$ cat src/rtl/hdlc_rx_deframer.sv
// HDLC receive deframer: flag/abort detection, zero removal and LSB-first byte assembly.
// Emits per-byte strobes and frame start/stop/error/abort/overflow/end pulses.
module hdlc_rx_deframer #(
    parameter int unsigned MIN_FRAME_BYTES = 4,
    parameter int unsigned MAX_FRAME_BYTES = 130
) (
    input  logic       clk,
    input  logic       rst_n,
    input  logic       rx_i,
    input  logic       rx_en_i,
    output logic       rx_flag_detect_o,
    output logic       rx_abort_detect_o,
    output logic       rx_valid_frame_o,
    output logic       rx_new_byte_o,
    output logic [7:0] rx_data_o,
    output logic       rx_start_fcs_o,
    output logic       rx_stop_fcs_o,
    output logic       rx_frame_error_o,
    output logic       rx_overflow_o,
    output logic       rx_eof_o
);

    localparam int unsigned DW  = 8;
    localparam int unsigned BCW = 8;

    localparam logic [1:0] ST_HUNT  = 2'd0;
    localparam logic [1:0] ST_OPEN  = 2'd1;
    localparam logic [1:0] ST_FRAME = 2'd2;

    logic [1:0]     state_q, state_d;
    logic           rx_d_q, rx_d_d;
    logic [DW-1:0]  win_q, win_d;
    logic [DW-1:0]  vld_q, vld_d;
    logic [2:0]     ones_q, ones_d;
    logic [2:0]     bit_cnt_q, bit_cnt_d;
    logic [BCW-1:0] byte_cnt_q, byte_cnt_d;
    logic [DW-1:0]  sh_q, sh_d;
    logic [DW-1:0]  data_q, data_d;
    logic           ovf_done_q, ovf_done_d;
    logic           valid_q, valid_d;
    logic           flag_q, flag_d;
    logic           abort_q, abort_d;
    logic           new_byte_q, new_byte_d;
    logic           start_q, start_d;
    logic           stop_q, stop_d;
    logic           err_q, err_d;
    logic           ovf_q, ovf_d;
    logic           fall_q, fall_d;
    logic           eof_q, eof_d;

    logic flag_hit;
    logic abort_hit;
    logic keep;

    // Window is time-ordered: bit 7 is the oldest sample, bit 0 the newest.
    assign flag_hit  = (win_q == 8'h7E);
    assign abort_hit = (win_q == 8'h7F);

    always_comb begin
        state_d    = state_q;
        rx_d_d     = rx_i;
        win_d      = {win_q[DW-2:0], rx_d_q};
        vld_d      = {vld_q[DW-2:0], 1'b1};
        ones_d     = ones_q;
        bit_cnt_d  = bit_cnt_q;
        byte_cnt_d = byte_cnt_q;
        sh_d       = sh_q;
        data_d     = data_q;
        ovf_done_d = ovf_done_q;
        valid_d    = valid_q;
        flag_d     = flag_hit;
        abort_d    = abort_hit;
        new_byte_d = 1'b0;
        start_d    = 1'b0;
        stop_d     = 1'b0;
        err_d      = 1'b0;
        ovf_d      = 1'b0;
        fall_d     = 1'b0;
        eof_d      = fall_q;
        keep       = 1'b0;

        if (flag_hit || abort_hit) begin
            // Pattern bits still in the window must never reach the assembler.
            vld_d      = 8'h01;
            ones_d     = 3'd0;
            bit_cnt_d  = 3'd0;
            byte_cnt_d = '0;
            ovf_done_d = 1'b0;
            if (state_q == ST_FRAME) begin
                valid_d = 1'b0;
                fall_d  = 1'b1;
                if (flag_hit) begin
                    stop_d = 1'b1;
                    err_d  = (bit_cnt_q != 3'd0) || (byte_cnt_q < BCW'(MIN_FRAME_BYTES));
                end
            end
            state_d = abort_hit ? ST_HUNT : ST_OPEN;
        end else if (vld_q[DW-1]) begin
            if (win_q[DW-1]) begin
                ones_d = (ones_q == 3'd7) ? ones_q : ones_q + 3'd1;
                keep   = 1'b1;
            end else begin
                ones_d = 3'd0;
                keep   = (ones_q != 3'd5);
            end
            if (keep && (state_q != ST_HUNT)) begin
                if (state_q == ST_OPEN) begin
                    state_d = ST_FRAME;
                    valid_d = 1'b1;
                    start_d = 1'b1;
                end
                sh_d      = {win_q[DW-1], sh_q[DW-1:1]};
                bit_cnt_d = bit_cnt_q + 3'd1;
                if (bit_cnt_q == 3'd7) begin
                    new_byte_d = 1'b1;
                    data_d     = {win_q[DW-1], sh_q[DW-1:1]};
                    if (byte_cnt_q == BCW'(MAX_FRAME_BYTES)) begin
                        ovf_d      = ~ovf_done_q;
                        ovf_done_d = 1'b1;
                    end else begin
                        byte_cnt_d = byte_cnt_q + BCW'(1);
                    end
                end
            end
        end

        // Receiver disabled: synchronous flush to the reset state.
        if (!rx_en_i) begin
            state_d    = ST_HUNT;
            rx_d_d     = 1'b1;
            win_d      = 8'hFF;
            vld_d      = '0;
            ones_d     = 3'd0;
            bit_cnt_d  = 3'd0;
            byte_cnt_d = '0;
            sh_d       = '0;
            data_d     = '0;
            ovf_done_d = 1'b0;
            valid_d    = 1'b0;
            flag_d     = 1'b0;
            abort_d    = 1'b0;
            new_byte_d = 1'b0;
            start_d    = 1'b0;
            stop_d     = 1'b0;
            err_d      = 1'b0;
            ovf_d      = 1'b0;
            fall_d     = 1'b0;
            eof_d      = 1'b0;
        end
    end

    always_ff @(posedge clk or negedge rst_n) begin
        if (!rst_n) begin
            state_q    <= ST_HUNT;
            rx_d_q     <= 1'b1;
            win_q      <= 8'hFF;
            vld_q      <= '0;
            ones_q     <= 3'd0;
            bit_cnt_q  <= 3'd0;
            byte_cnt_q <= '0;
            sh_q       <= '0;
            data_q     <= '0;
            ovf_done_q <= 1'b0;
            valid_q    <= 1'b0;
            flag_q     <= 1'b0;
            abort_q    <= 1'b0;
            new_byte_q <= 1'b0;
            start_q    <= 1'b0;
            stop_q     <= 1'b0;
            err_q      <= 1'b0;
            ovf_q      <= 1'b0;
            fall_q     <= 1'b0;
            eof_q      <= 1'b0;
        end else begin
            state_q    <= state_d;
            rx_d_q     <= rx_d_d;
            win_q      <= win_d;
            vld_q      <= vld_d;
            ones_q     <= ones_d;
            bit_cnt_q  <= bit_cnt_d;
            byte_cnt_q <= byte_cnt_d;
            sh_q       <= sh_d;
            data_q     <= data_d;
            ovf_done_q <= ovf_done_d;
            valid_q    <= valid_d;
            flag_q     <= flag_d;
            abort_q    <= abort_d;
            new_byte_q <= new_byte_d;
            start_q    <= start_d;
            stop_q     <= stop_d;
            err_q      <= err_d;
            ovf_q      <= ovf_d;
            fall_q     <= fall_d;
            eof_q      <= eof_d;
        end
    end

    assign rx_flag_detect_o  = flag_q;
    assign rx_abort_detect_o = abort_q;
    assign rx_valid_frame_o  = valid_q;
    assign rx_new_byte_o     = new_byte_q;
    assign rx_data_o         = data_q;
    assign rx_start_fcs_o    = start_q;
    assign rx_stop_fcs_o     = stop_q;
    assign rx_frame_error_o  = err_q;
    assign rx_overflow_o     = ovf_q;
    assign rx_eof_o          = eof_q;

endmodule

$ cat config.mk
export PLATFORM = ihp-sg13g2
export DESIGN_NAME = hdlc_rx_deframer
export DESIGN_NICKNAME = d
export VERILOG_FILES = /design/src/rtl/hdlc_rx_deframer.sv
export SDC_FILE = /design/constraint.sdc
export NUM_CORES = 1
export LEC_CHECK = 0
export BUFFER_PORTS_ARGS = -buffer_cell sg13g2_buf_2
export CAP_MARGIN = 25
export CORE_MARGIN = 17
export CORE_UTILIZATION = 55
export DETAILED_ROUTE_END_ITERATION = 6
export GPL_TIMING_DRIVEN = 0
export HOLD_SLACK_MARGIN = 0.12
export PLACE_DENSITY = 0.82
export SETUP_SLACK_MARGIN = 0.4
export SLEW_MARGIN = 5
export SYNTH_ARGS = -nofsm -noshare
export SYNTH_HDL_FRONTEND = slang
export SYNTH_SLANG_ARGS = --single-unit
$ cat constraint.sdc
create_clock -name clk -period 2.2 [get_ports clk]
set_clock_uncertainty 0.2 [all_clocks]
set_input_delay 0.44 -clock clk [delete_from_list [all_inputs] [get_ports clk]]
set_output_delay 0.44 -clock clk [all_outputs]
set_load 0.05 [all_outputs]
# == Yosys cells after proc, flatten, opt, wreduce, memory -nomap -nowiden ==
# Index checks and enable logic that the tools add are counted.
# totals
regBits,60
latch_bits,0
ram_bits,0
romBits,0
in_bits,4
output_inout_bits,17
elab_cells,137
memories,0
# op_classes
n_addsub,3
mul,0
div_mod_pow,0
order_cmp,1
n_eq_ne,20
shifts,0
n_mux,79
n_bitwise,1
reduce_logical,13
# op_table
cell,n
two-way mux 8 bit,18
two-way mux 1 bit,47
two-way mux 3 bit,9
"== test 8 x 7 -> 1 bit, second input constant",2
AND reduction 4 bit,4
"!= test 3 x 1 -> 1 bit, second input constant",5
two-way mux 2 bit,5
"adder 8 x 1 -> 8 bit, second input constant",1
"== test 8 bit, second input constant",1
"less-than comparator 8 x 3 -> 1 bit, second input constant",1
"adder 3 x 1 -> 3 bit, second input constant",2
"== test 3 bit, second input constant",2
"!= test 2 x 1 -> 1 bit, second input constant",3
"!= test 3 bit, second input constant",2
AND reduction 3 bit,2
"!= test 4 bit, second input constant",1
AND reduction 2 bit,2
"!= test 3 x 2 -> 1 bit, second input constant",1
nonzero test 3 bit,1
"== test 2 x 1 -> 1 bit, second input constant",1
"== test 2 bit, second input constant",1
logical OR 1 bit,2
"!= test 2 bit, second input constant",1
nonzero test 2 bit,1
2 further kinds,2

# == Depth between registers and ports, before layout ==
# Gate-level depths: netlist (run 1).
# depth
ltp_word,9
ltp_mapped,7
ltp_nobuf,5

# == Least setup slack after synthesis (run 1) ==
# Ideal clock, no wire load.
# synth_path
path_type,input -> register
startpoint,input rx_en_i
endpoint,register valid_q (netlist: rx_valid_frame_o)
setup_time_ns,0.118
t_arrival_ns,0.996
t_required_ns,1.882
slack_ns,0.885
cell_stages,5
path_buffers,1
path_cell_list,buf_8 -> inv_1 -> nor2_1 -> a21o_1 -> a21o_1
# synth_via
elab_chain_len,2
elab_cells_between_ends,6
classes_between,eq/ne (4); mux (1); reduce/logical (1)
# synth_rtl
item,line_no,text
start: declaration,10,"input logic rx_en_i,"
!= test 3 x 2 -> 1 bit (no line) / != test 3 x 1 -> 1 bit (equally long branches),--,
AND reduction 4 bit (no line),--,
end signal: assignment,185,valid_q <= valid_d;
end: declaration,40,"logic valid_q, valid_d;"
# Parallel ways exist; a longest one is shown, timed or not.
# A chain may end at the register's enable or synchronous reset.

# == Final worst setup path (run 1) ==
# layout_path
startpoint,input rx_en_i
endpoint,register state_q[0]
# layout_via
elab_chain_len,2
elab_cells_between_ends,5
classes_between,eq/ne (3); mux (1); reduce/logical (1)
# layout_rtl
item,line_no,text
!= test 3 x 1 -> 1 bit (no line),--,
AND reduction 3 bit (no line),--,
end signal: assignment,175,state_q <= state_d;
end: declaration,30,"logic [1:0] state_q, state_d;"
# Parallel ways exist; a longest one is shown, timed or not.

==> flow_summary.ini, run 1 <==
[yosys]
synth.most_common_cell = sg13g2_dfrbpq_1
synth_ff_type = sg13g2_dfrbpq_1
post_synthesis_sequential_element_count = 59
synth.avg_cell_area_um2 = 19.36
synth.area.top_cells = sg13g2_dfrbpq_1 64%, sg13g2_nand2_1 4.5%, sg13g2_a21oi_1 4.4%
synthesis.yosys.warnings = 1
ys_seq_area_share_pct = 64.36
synth.cells.most_frequent = 59 x sg13g2_dfrbpq_1, 28 x sg13g2_nand2_1, 22 x sg13g2_a21oi_1
synth.cell_area_um2 = 4491
synth_cell_type_count = 29
synthesis.instances = 232
synth_fp_nets = 236
yosysTopAreaCellShare_pct = 64.36
library_cell_with_the_largest_summed_area_after_synthesis = sg13g2_dfrbpq_1

[die]
initial_core_util_pct = 57.54
die_width_um = 124.4
core.rowCount = 23
floorplan.die.height_um = 124.4
die_area_um2 = 15470
tap_cells = 0
core_area_um2 = 7804
io_pins = 21

[finish]
postLayoutCoreUtil_pct = 75.01
insertedDiodeCount = 0
syn2layout_area_growth_pct = 30.34
drive_above_1_share_pct = 14.50
net_count_reported_at_finish = 332

[clock_network]
cts_max_level = 4
tritoncts = built
cts.reportedPaths.clkPinSlew_ps = 30
cts_root_buf = sg13g2_buf_4
postCtsSetupRepairBufs = 0
clock-sinks = 59
worstSkewPairLatency_ps = 330
cts-root-to-sink-buffers = 2
cts_buffers = 17

[global_route]
global_route.usage.total_pct = 8.485
antenna_found_initial = 0
grt.overflow.total = 0
grt_first_pass_wirelength_mm = 14.38
first_global_vias = 2147
grt_start_max_net_pins = 17

[drt]
route.detailed.drc = 0
avgRoutedWirePerCell_um = 26.26
metal4RoutedLength_um = 713
route.metal3.wl_mm = 3.268
routed_wirelength_mm = 8.691
post_drt_antenna_nets = 0
detail_route.iter0.violations = 163
routed_via_density = 6.245
drt_pre_antenna_iters = 4
metal2Wirelength_mm = 4.709
dr.max_layer_used = Metal4
num_vias = 2067

[setup_path]
critPathArrivalTime_ps = 1710
cp_slowest_cell = sg13g2_dlygate4sd3_1
cell_type_with_the_highest_occurrence_count_on_the_critical_path = sg13g2_buf_1
timing.critical_path.to_type = register
setup.worst_path.start_class = input port
required_ps = 2210
cpPeakStageDelay_ps = 340
crit_type = in2reg
crit_path_max_fanout = 8
series_of_cell_instances_along_the_critical_path = dlygate4sd3_1, buf_2, buf_8, inv_1, buf_1, nor2_1, buf_1, nand3_1, nand2b_1

[timing]
timing_worst_slew_pin_value_ps = 270.3
number_of_max_fanout_violations_in_the_final_report = 1
worst_hold_slack_ps = 121.1
slew_violations = 0
setup-violations-final = 0
setup_repair_after_global_routing_missed_its_margin = no
setup-tns-final_ps = 0
achievable-frequency_ghz = 0.5867
finalWorstPathRequiredPeriod_ps = 1704
final_critical_path_share_of_the_clock_period_pct = 77.47
finalHoldViolCount = 0
relative_slew_slack_pct = 89.22

[placed_design]
place_hpwl_mm = 5.043
globalplace.congestion = 0.4523
place.port_buffers = 20

[min_path]
hold_path.class = reg2reg

[power_and_ir_drop]
power.ir.vdd_worst_v = 0.004580
leakage_nw = 172.8
power.density_cell_area_nw_per_um2 = 404.3

[job]
maxCapViolCount = 0

[run_status]
violations = fanout limit
outcome = finished with violations
## kinds of logic (layout without fill, tap and decap cells)
family	Yosys count	in the layout	share of synthesized area, %
buf+inv	15	114	3.111
simple gates	118	118	22.91
flops	59	59	64.36
xor+xnor	10	10	3.232
compound gates	30	30	6.384
## metrics by stage
stage                     instances  area [µm²]  worst slack (ps)  power [mW]
after floorplan                 232        4491             885.5       1.485
after global placement          252        4672             610.0       1.504
after detailed placement        271        4810             475.8       1.510
after CTS                       331        5850             452.5       2.366
after global routing            331        5853             406.0       2.430
final                           331        5853             495.6       2.366
## path summary, 6_finish.rpt
check                                     from                       end  slack (ps)  cells after the start
min reg2reg                sh_q[4]$_DFFE_PN0P_       sh_q[3]$_DFFE_PN0P_         120                      2
max                                    rx_en_i    state_q[0]$_DFFE_PN0P_         500                      9
min in group asynchronous                rst_n        win_q[7]$_DFF_PN1_         220                      2
max reg2reg                 win_q[7]$_DFF_PN1_   rx_overflow_o$_DFF_PN0_         560                      9
min                        sh_q[4]$_DFFE_PN0P_       sh_q[3]$_DFFE_PN0P_         120                      2
max in group asynchronous                rst_n  rx_data_o[1]$_DFFE_PN0P_         850                      5
## what timing repair did
item / 4_1_cts / 5_1_grt
hold buffers: 38 / 0
setup endpoints to repair: 0 / 8
endpoints found under the hold margin: 31 / 0
resized for setup: 0 / 2
## where the power goes
part           total (mW)  internal (mW)  switching [mW]
registers            1.46           1.46         0.00110
logic              0.0505         0.0190          0.0315
clock network       0.858          0.553           0.305
total                2.37           2.03           0.338
## layout make-up
| type | count | area, µm² |
|---|---|---|
| flip-flops and latches | 59 | 2890 |
| inverters | 7 | 38.10 |
| multi-input cells | 158 | 1461 |
| plain buffers | 8 | 101.6 |
| repair buffers | 77 | 943.5 |
| fillers | 297 | 1950 |
| clock buffers | 17 | 391.9 |
| clock inverters | 5 | 27.22 |
## routing by layer
| layer | GRT usage, % | vias to the layer above |
|---|---|---|
| Metal1 | - | 1019 |
| Metal2 | 23.52 | 952 |
| Metal3 | 11.03 | 96 |
| Metal4 | 1.233 | 0 |
| Metal5 | 0 | - |
## registers in the layout (all words and copies together), names as in the netlist, 2 cells and up
| register | flops |
|---|---|
| sh_q | 7 |
| rx_data_o | 8 |
| byte_cnt_q | 8 |
| state_q | 2 |
| bit_cnt_q | 3 |
| win_q | 8 |
| vld_q | 8 |
| ones_q | 3 |
## placed cells by master (no fill, tap or decap), drive strengths merged
cell | synthesis | layout
or4 | 1 | 1
a21o | 4 | 4
nor3 | 10 | 10
xnor2 | 6 | 6
and3 | 2 | 2
dfrbpq | 59 | 59
or3 | 1 | 1
buf | 8 | 64
nor2 | 20 | 20
nand3 | 13 | 13
a21oi | 22 | 22
and4 | 1 | 1
nand2b | 9 | 9
nor4 | 3 | 3
dlygate4sd3 | 0 | 38
and2 | 19 | 19
xor2 | 4 | 4
or2 | 2 | 2
nor2b | 5 | 5
nand2 | 29 | 29
o21ai | 4 | 4
nand4 | 3 | 3
inv | 7 | 12
## critical path: cells and delay by family
family / cells / cell delay, ps
buffers and inverters: 6 / 950
AND/OR/NAND/NOR: 3 / 320
Note: power is estimated with default switching activity, not from simulation.
==> inputs of run 2 (changes only) <==
- ABC_AREA: default -> 1
- PLACE_DENSITY: 0.82 -> 0.81
- clock period: 2.2 -> 1.65 ns (I/O delays scaled with it)
==> flow_summary.ini, run 2 <==
[timing]
setup_repair_after_global_routing_missed_its_margin = yes
achievable-frequency_ghz = 0.7057
finalWorstPathRequiredPeriod_ps = 1417
slew_violations = 0
setup-violations-final = 0
relative_slew_slack_pct = 87.06
timing_worst_slew_pin_value_ps = 324.4
final_critical_path_share_of_the_clock_period_pct = 85.88
finalHoldViolCount = 0
number_of_max_fanout_violations_in_the_final_report = 1

[die]
die_width_um = 125.1
initial_core_util_pct = 57.93
core_area_um2 = 7887
tap_cells = 0
floorplan.die.height_um = 125.1
io_pins = 21
core.rowCount = 23
die_area_um2 = 15660

[setup_path]
required_ps = 1670
critPathArrivalTime_ps = 1430
series_of_cell_instances_along_the_critical_path = nand3_1, nor2_2, nand2_2, buf_8, nor2_2, buf_2, nand2_1, nand2_1
timing.critical_path.to_type = register
setup.worst_path.start_class = register
cp-startpoint = bit_cnt_q[1]$_DFFE_PN0P_
cpPeakStageDelay_ps = 240
crit_path_max_fanout = 5
r2r_path_start = bit_cnt_q[1]$_DFFE_PN0P_
cp_slowest_cell = sg13g2_dfrbpq_1
crit_type = reg2reg

[clock_network]
cts_root_buf = sg13g2_buf_4
cts.reportedPaths.clkPinSlew_ps = 30
cts_max_level = 4
cts_buffers = 17
tritoncts = built
worstSkewPairLatency_ps = 340
cts-root-to-sink-buffers = 2
clock-sinks = 59

[drt]
avgRoutedWirePerCell_um = 29.86
dr.max_layer_used = Metal4
num_vias = 2631
post_drt_antenna_nets = 0
metal4RoutedLength_mm = 1.206
metal2Wirelength_mm = 6.294
routed_via_density = 6.417
routed_wirelength_mm = 12.24
detail_route.iter0.violations = 220
drt_pre_antenna_iters = 4
route.detailed.drc = 0
route.metal3.wl_mm = 4.740

[power_and_ir_drop]
power.density_cell_area_nw_per_um2 = 495.0
leakage_nw = 148.1
power.ir.vdd_worst_v = 0.006156
p_total_mw = 3.298

[yosys]
yosysTopAreaCellShare_pct = 63.27
synthesis.instances = 267
synth.avg_cell_area_um2 = 17.11
synth.cells.most_frequent = 64 x sg13g2_nand2_1, 59 x sg13g2_dfrbpq_1, 31 x sg13g2_inv_1
synth.most_common_cell = sg13g2_nand2_1
synthesis.yosys.warnings = 1
synth.area.top_cells = sg13g2_dfrbpq_1 63%, sg13g2_nand2_1 10%, sg13g2_nand3_1 5.8%
synth_cell_type_count = 23
synth.cell_area_um2 = 4569
synth_ff_type = sg13g2_dfrbpq_1
post_synthesis_sequential_element_count = 59
library_cell_with_the_largest_summed_area_after_synthesis = sg13g2_dfrbpq_1
ys_seq_area_share_pct = 63.27
synth_fp_nets = 271

[placed_design]
place.port_buffers = 20
globalplace.congestion = 0.4992
placedInstanceArea_um2 = 4892
place_hpwl_mm = 4.961

[min_path]
worst_hold_startpoint = rx_data_o[4]$_DFFE_PN0P_
hold_path.class = reg2reg

[job]
maxCapViolCount = 0

[global_route]
antenna_found_initial = 0
grt_first_pass_wirelength_mm = 15.94
global_route.usage.total_pct = 9.365
first_global_vias = 2400
grt_start_max_net_pins = 17
grt.overflow.total = 0

[finish]
drive_above_1_share_pct = 30.98
net_count_reported_at_finish = 411
mostFrequentLayoutCells = 50 x sg13g2_dfrbpq_1, 44 x sg13g2_buf_1, 43 x sg13g2_nand2_1
insertedDiodeCount = 0
n_fill_cell = 222
postLayoutCoreUtil_pct = 84.47
syn2layout_area_growth_pct = 45.83
post_route_cell_area_um2 = 6662
layout.cells.most_common = sg13g2_dfrbpq_1

[run_status]
violations = fanout limit
outcome = finished with violations
-- run 2: cell count changes in the layout (fill, tap and decap cells not counted), moves of 10 or more --
cell / previous run / this run
sg13g2_nand2_2: 1 / 26
sg13g2_buf_1: 20 / 44
sg13g2_a21oi_1: 22 / 3
sg13g2_inv_1: 12 / 29
sg13g2_and2_1: 18 / 2
sg13g2_nand3_1: 13 / 29
sg13g2_nand2_1: 28 / 43
sg13g2_nor2_2: 0 / 15
sg13g2_buf_2: 24 / 34
sg13g2_nor2_1: 20 / 10
-- run 2: stage by stage --
stage,TNS [ps],setup WS (ps),instances,hold slack (ps)
after global placement,0,102.1,287,43.86
after CTS,0,363.5,388,120.8
after floorplan,0,400.9,267,40.14
after global routing,0,145.0,410,147.8
after detailed placement,-2601,-322.6,305,46.28
final,0,232.9,410,122.8
-- run 2: power by group --
group	switching [mW]	total, mW	internal (mW)
logic	0.0765	0.140	0.0637
clock network	0.452	1.19	0.739
registers	0.00839	1.97	1.96
total	0.536	3.30	2.76
-- run 2: final cells by class --
cell class,instances,area (µm²),share of cell area [%]
clock buffers,17,391.9,5.882
clock inverters,5,27.22,0.4085
plain buffers,6,101.6,1.525
inverters,32,199.6,2.996
repair buffers,121,1435,21.54
multi-input cells,170,1600,24.02
flip-flops and latches,59,2907,43.63
-- run 2: cell families after synthesis --
group | Yosys count | share of synthesized area, %
xor gates and xnor gates | 3 | 0.9532
DFF | 59 | 63.27
AOI/OAI and AO/OA | 17 | 3.454
buffers and inverters | 38 | 5.282
and+or+nand+nor | 150 | 27.05
-- run 2: path summary, 6_finish.rpt --
check                      cells after the start  slack, ps                   endpoint
setup / recovery                               8        230   rx_data_o[0]$_DFFE_PN0P_
hold / removal                                 2        120   rx_data_o[4]$_DFFE_PN0P_
setup reg to reg                               8        230   rx_data_o[0]$_DFFE_PN0P_
hold reg to reg                                2        120   rx_data_o[4]$_DFFE_PN0P_
max in group asynchronous                      5        420   rx_data_o[6]$_DFFE_PN0P_
min in group asynchronous                      3        290  byte_cnt_q[2]$_DFFE_PN0P_
-- run 2: per-layer routing --
| layer | vias up | track usage (%) |
|---|---|---|
| Metal5 | - | 0 |
| Metal4 | 0 | 0.4246 |
| Metal3 | 191 | 13.00 |
| Metal2 | 1260 | 25.72 |
| Metal1 | 1180 | - |
-- run 2: timing repair --
action                                  CTS  global route
endpoints found under the setup margin   57            44
hold endpoints to repair                 36             0
hold buffers                             40             0
resized for setup                        32            57
pin swaps                                11            19
setup buffers                            21            22
-- run 2: worst max-delay path, delay by kind of cell, from the launching register on --
kind / cells / cell delay [ps]
AND/OR/NAND/NOR: 6 / 640
flip-flops: 1 / 240
buffers and inverters: 2 / 230
==> inputs of run 3 (changes only) <==
- CTS_CLUSTER_DIAMETER: default -> 50
- clock period: 1.65 -> 1.5 ns (I/O delays scaled with it)
==> flow_summary.ini, run 3 (synthesis results as in run 2) <==
[run_status]
outcome = finished with violations
violations = fanout limit

[global_route]
first_global_vias = 2406
antenna_found_initial = 0
global_route.usage.total_pct = 8.973
grt.overflow.total = 0
grt_first_pass_wirelength_mm = 15.35
grt_start_max_net_pins = 17

[timing]
relative_slew_slack_pct = 89.61
number_of_max_fanout_violations_in_the_final_report = 1
timing_worst_slew_pin_value_ps = 260.6
final_critical_path_share_of_the_clock_period_pct = 94.64
finalWorstPathRequiredPeriod_ps = 1420
setup-tns-final_ps = 0
slew_violations = 0
setup-violations-final = 0
finalHoldViolCount = 0
worst_slack_ps = 80.36
setup_repair_after_global_routing_missed_its_margin = yes
achievable-frequency_ghz = 0.7044

[setup_path]
crit_path_max_fanout = 5
critPathArrivalTime_ps = 1430
required_ps = 1510
cp_slowest_cell = sg13g2_dfrbpq_2
timing.critical_path.to_type = register
r2r_path_start = byte_cnt_q[1]$_DFFE_PN0P_
critical_path.n_buffers_inverters = 0
series_of_cell_instances_along_the_critical_path = nand3_1, nor2_1, nand3_1, nand2_1, nand2_1, nand3_1, nand2_1
crit_path_max_delay_family = simple AND/OR/NAND/NOR gates
r2r_slack_ps = 80
cpPeakStageDelay_ps = 210
setup.worst_path.start_class = register
rr_endpoint = byte_cnt_q[7]$_DFFE_PN0P_
reg2reg_depth = 7
crit_type = reg2reg

[finish]
net_count_reported_at_finish = 402
post_route_cell_area_um2 = 6741
mostFrequentLayoutCells = 48 x sg13g2_nand2_1, 47 x sg13g2_buf_1, 43 x sg13g2_buf_8
drive_above_1_share_pct = 31.17
insertedDiodeCount = 0
syn2layout_area_growth_pct = 47.54
layout.cells.most_common = sg13g2_nand2_1
postLayoutCoreUtil_pct = 85.46

[drt]
detail_route.iter0.violations = 222
route.detailed.drc = 0
avgRoutedWirePerCell_um = 28.83
routed_wirelength_mm = 11.56
drt_pre_antenna_iters = 4
post_drt_antenna_nets = 0
num_vias = 2552
routed_via_density = 6.364

[clock_network]
worstSkewPairLatency_ps = 330
cts.reportedPaths.clkPinSlew_ps = 30
tritoncts = built
clock-sinks = 59
cts_root_buf = sg13g2_buf_4
cts-root-to-sink-buffers = 2
cts_buffers = 17
cts_max_level = 4

[die]
floorplan.die.height_um = 125.1
core.rowCount = 23
core_area_um2 = 7887
die_width_um = 125.1
initial_core_util_pct = 57.93
io_pins = 21
die_area_um2 = 15660
tap_cells = 0

[placed_design]
place.port_buffers = 20
globalplace.congestion = 0.4815
placedInstanceArea_um2 = 4935
dpl_worst_slack_ps = -384.5
place_hpwl_mm = 4.981

[min_path]
hold_depth = 2
hold-path-endpoint = rx_data_o[1]$_DFFE_PN0P_
hold_path.class = reg2reg
worst_hold_startpoint = rx_data_o[1]$_DFFE_PN0P_

[power_and_ir_drop]
leakage_nw = 154.0
power.density_cell_area_nw_per_um2 = 533.8
p_total_mw = 3.598
power.ir.vdd_worst_v = 0.007093

[job]
maxCapViolCount = 0
==> run 3: cell count changes in the layout (fill, tap and decap cells not counted), moves of 2 or more <==
cell                  before  now
sg13g2_dlygate4sd3_1      40   33
sg13g2_buf_1              44   47
sg13g2_dfrbpq_1           50   41
sg13g2_dfrbpq_2            9   18
sg13g2_nand2_1            43   48
sg13g2_buf_2              34   10
sg13g2_buf_8              23   43
sg13g2_nand2_2            26   21
sg13g2_buf_16              2    0
==> run 3: how the worst max path moves through the flow <==
stage	from	endpoint	slack, ps	depth (start not counted)
floorplan	ones_q[0]$_DFFE_PN0P_	rx_overflow_o$_DFF_PN0_	260	9
global placement	state_q[0]$_DFFE_PN0P_	rx_overflow_o$_DFF_PN0_	-40	8
detailed placement	rx_en_i	byte_cnt_q[0]$_DFFE_PN0P_	-380	11
CTS	win_q[7]$_DFF_PN1_	rx_overflow_o$_DFF_PN0_	220	10
global route	ones_q[2]$_DFFE_PN0P_	byte_cnt_q[0]$_DFFE_PN0P_	40	10
finish	byte_cnt_q[1]$_DFFE_PN0P_	byte_cnt_q[7]$_DFFE_PN0P_	80	7
==> run 3: cell type report <==
class / instances / area [µm²]
Sequential cell: 59 / 2923
Multi-Input combinational cell: 170 / 1582
Timing Repair Buffer: 112 / 1513
Fill cell: 205 / 1147
Clock buffer: 17 / 391.9
Inverter: 32 / 194.1
Buffer: 6 / 108.9
Clock inverter: 5 / 27.22
==> run 3: worst min-delay path, delay by kind of cell (launching register included) <==
| family | cells | cell delay (ps) |
|---|---|---|
| flops | 1 | 190 |
| simple gates | 2 | 100 |
==> run 3: layer usage <==
metal	track usage [%]	wire (µm)
Metal3	12.70	4458
Metal4	2.244	1403
Metal2	22.47	5572
Metal5	0	126
==> run 3: repair_timing <==
| action | 4_1_cts | 5_1_grt |
|---|---|---|
| hold buffers | 33 | 0 |
| resized for setup | 82 | 30 |
| setup buffers | 20 | 20 |
| pin swaps | 16 | 14 |
| endpoints found under the setup margin | 70 | 72 |
| hold endpoints to repair | 38 | 0 |
==> run 3: metrics by stage <==
stage          hold WS [ps]  cells
2_1_floorplan         40.12    267
3_5_place_dp          49.80    306
6_report              119.0    401
3_3_place_gp          45.95    287
5_1_grt               144.4    401
4_1_cts               110.7    381
==> run 3: where the power goes <==
group	internal, mW	switching (mW)
combinational	0.0726	0.0857
sequential	2.16	0.0109
clock	0.812	0.461
total	3.04	0.557
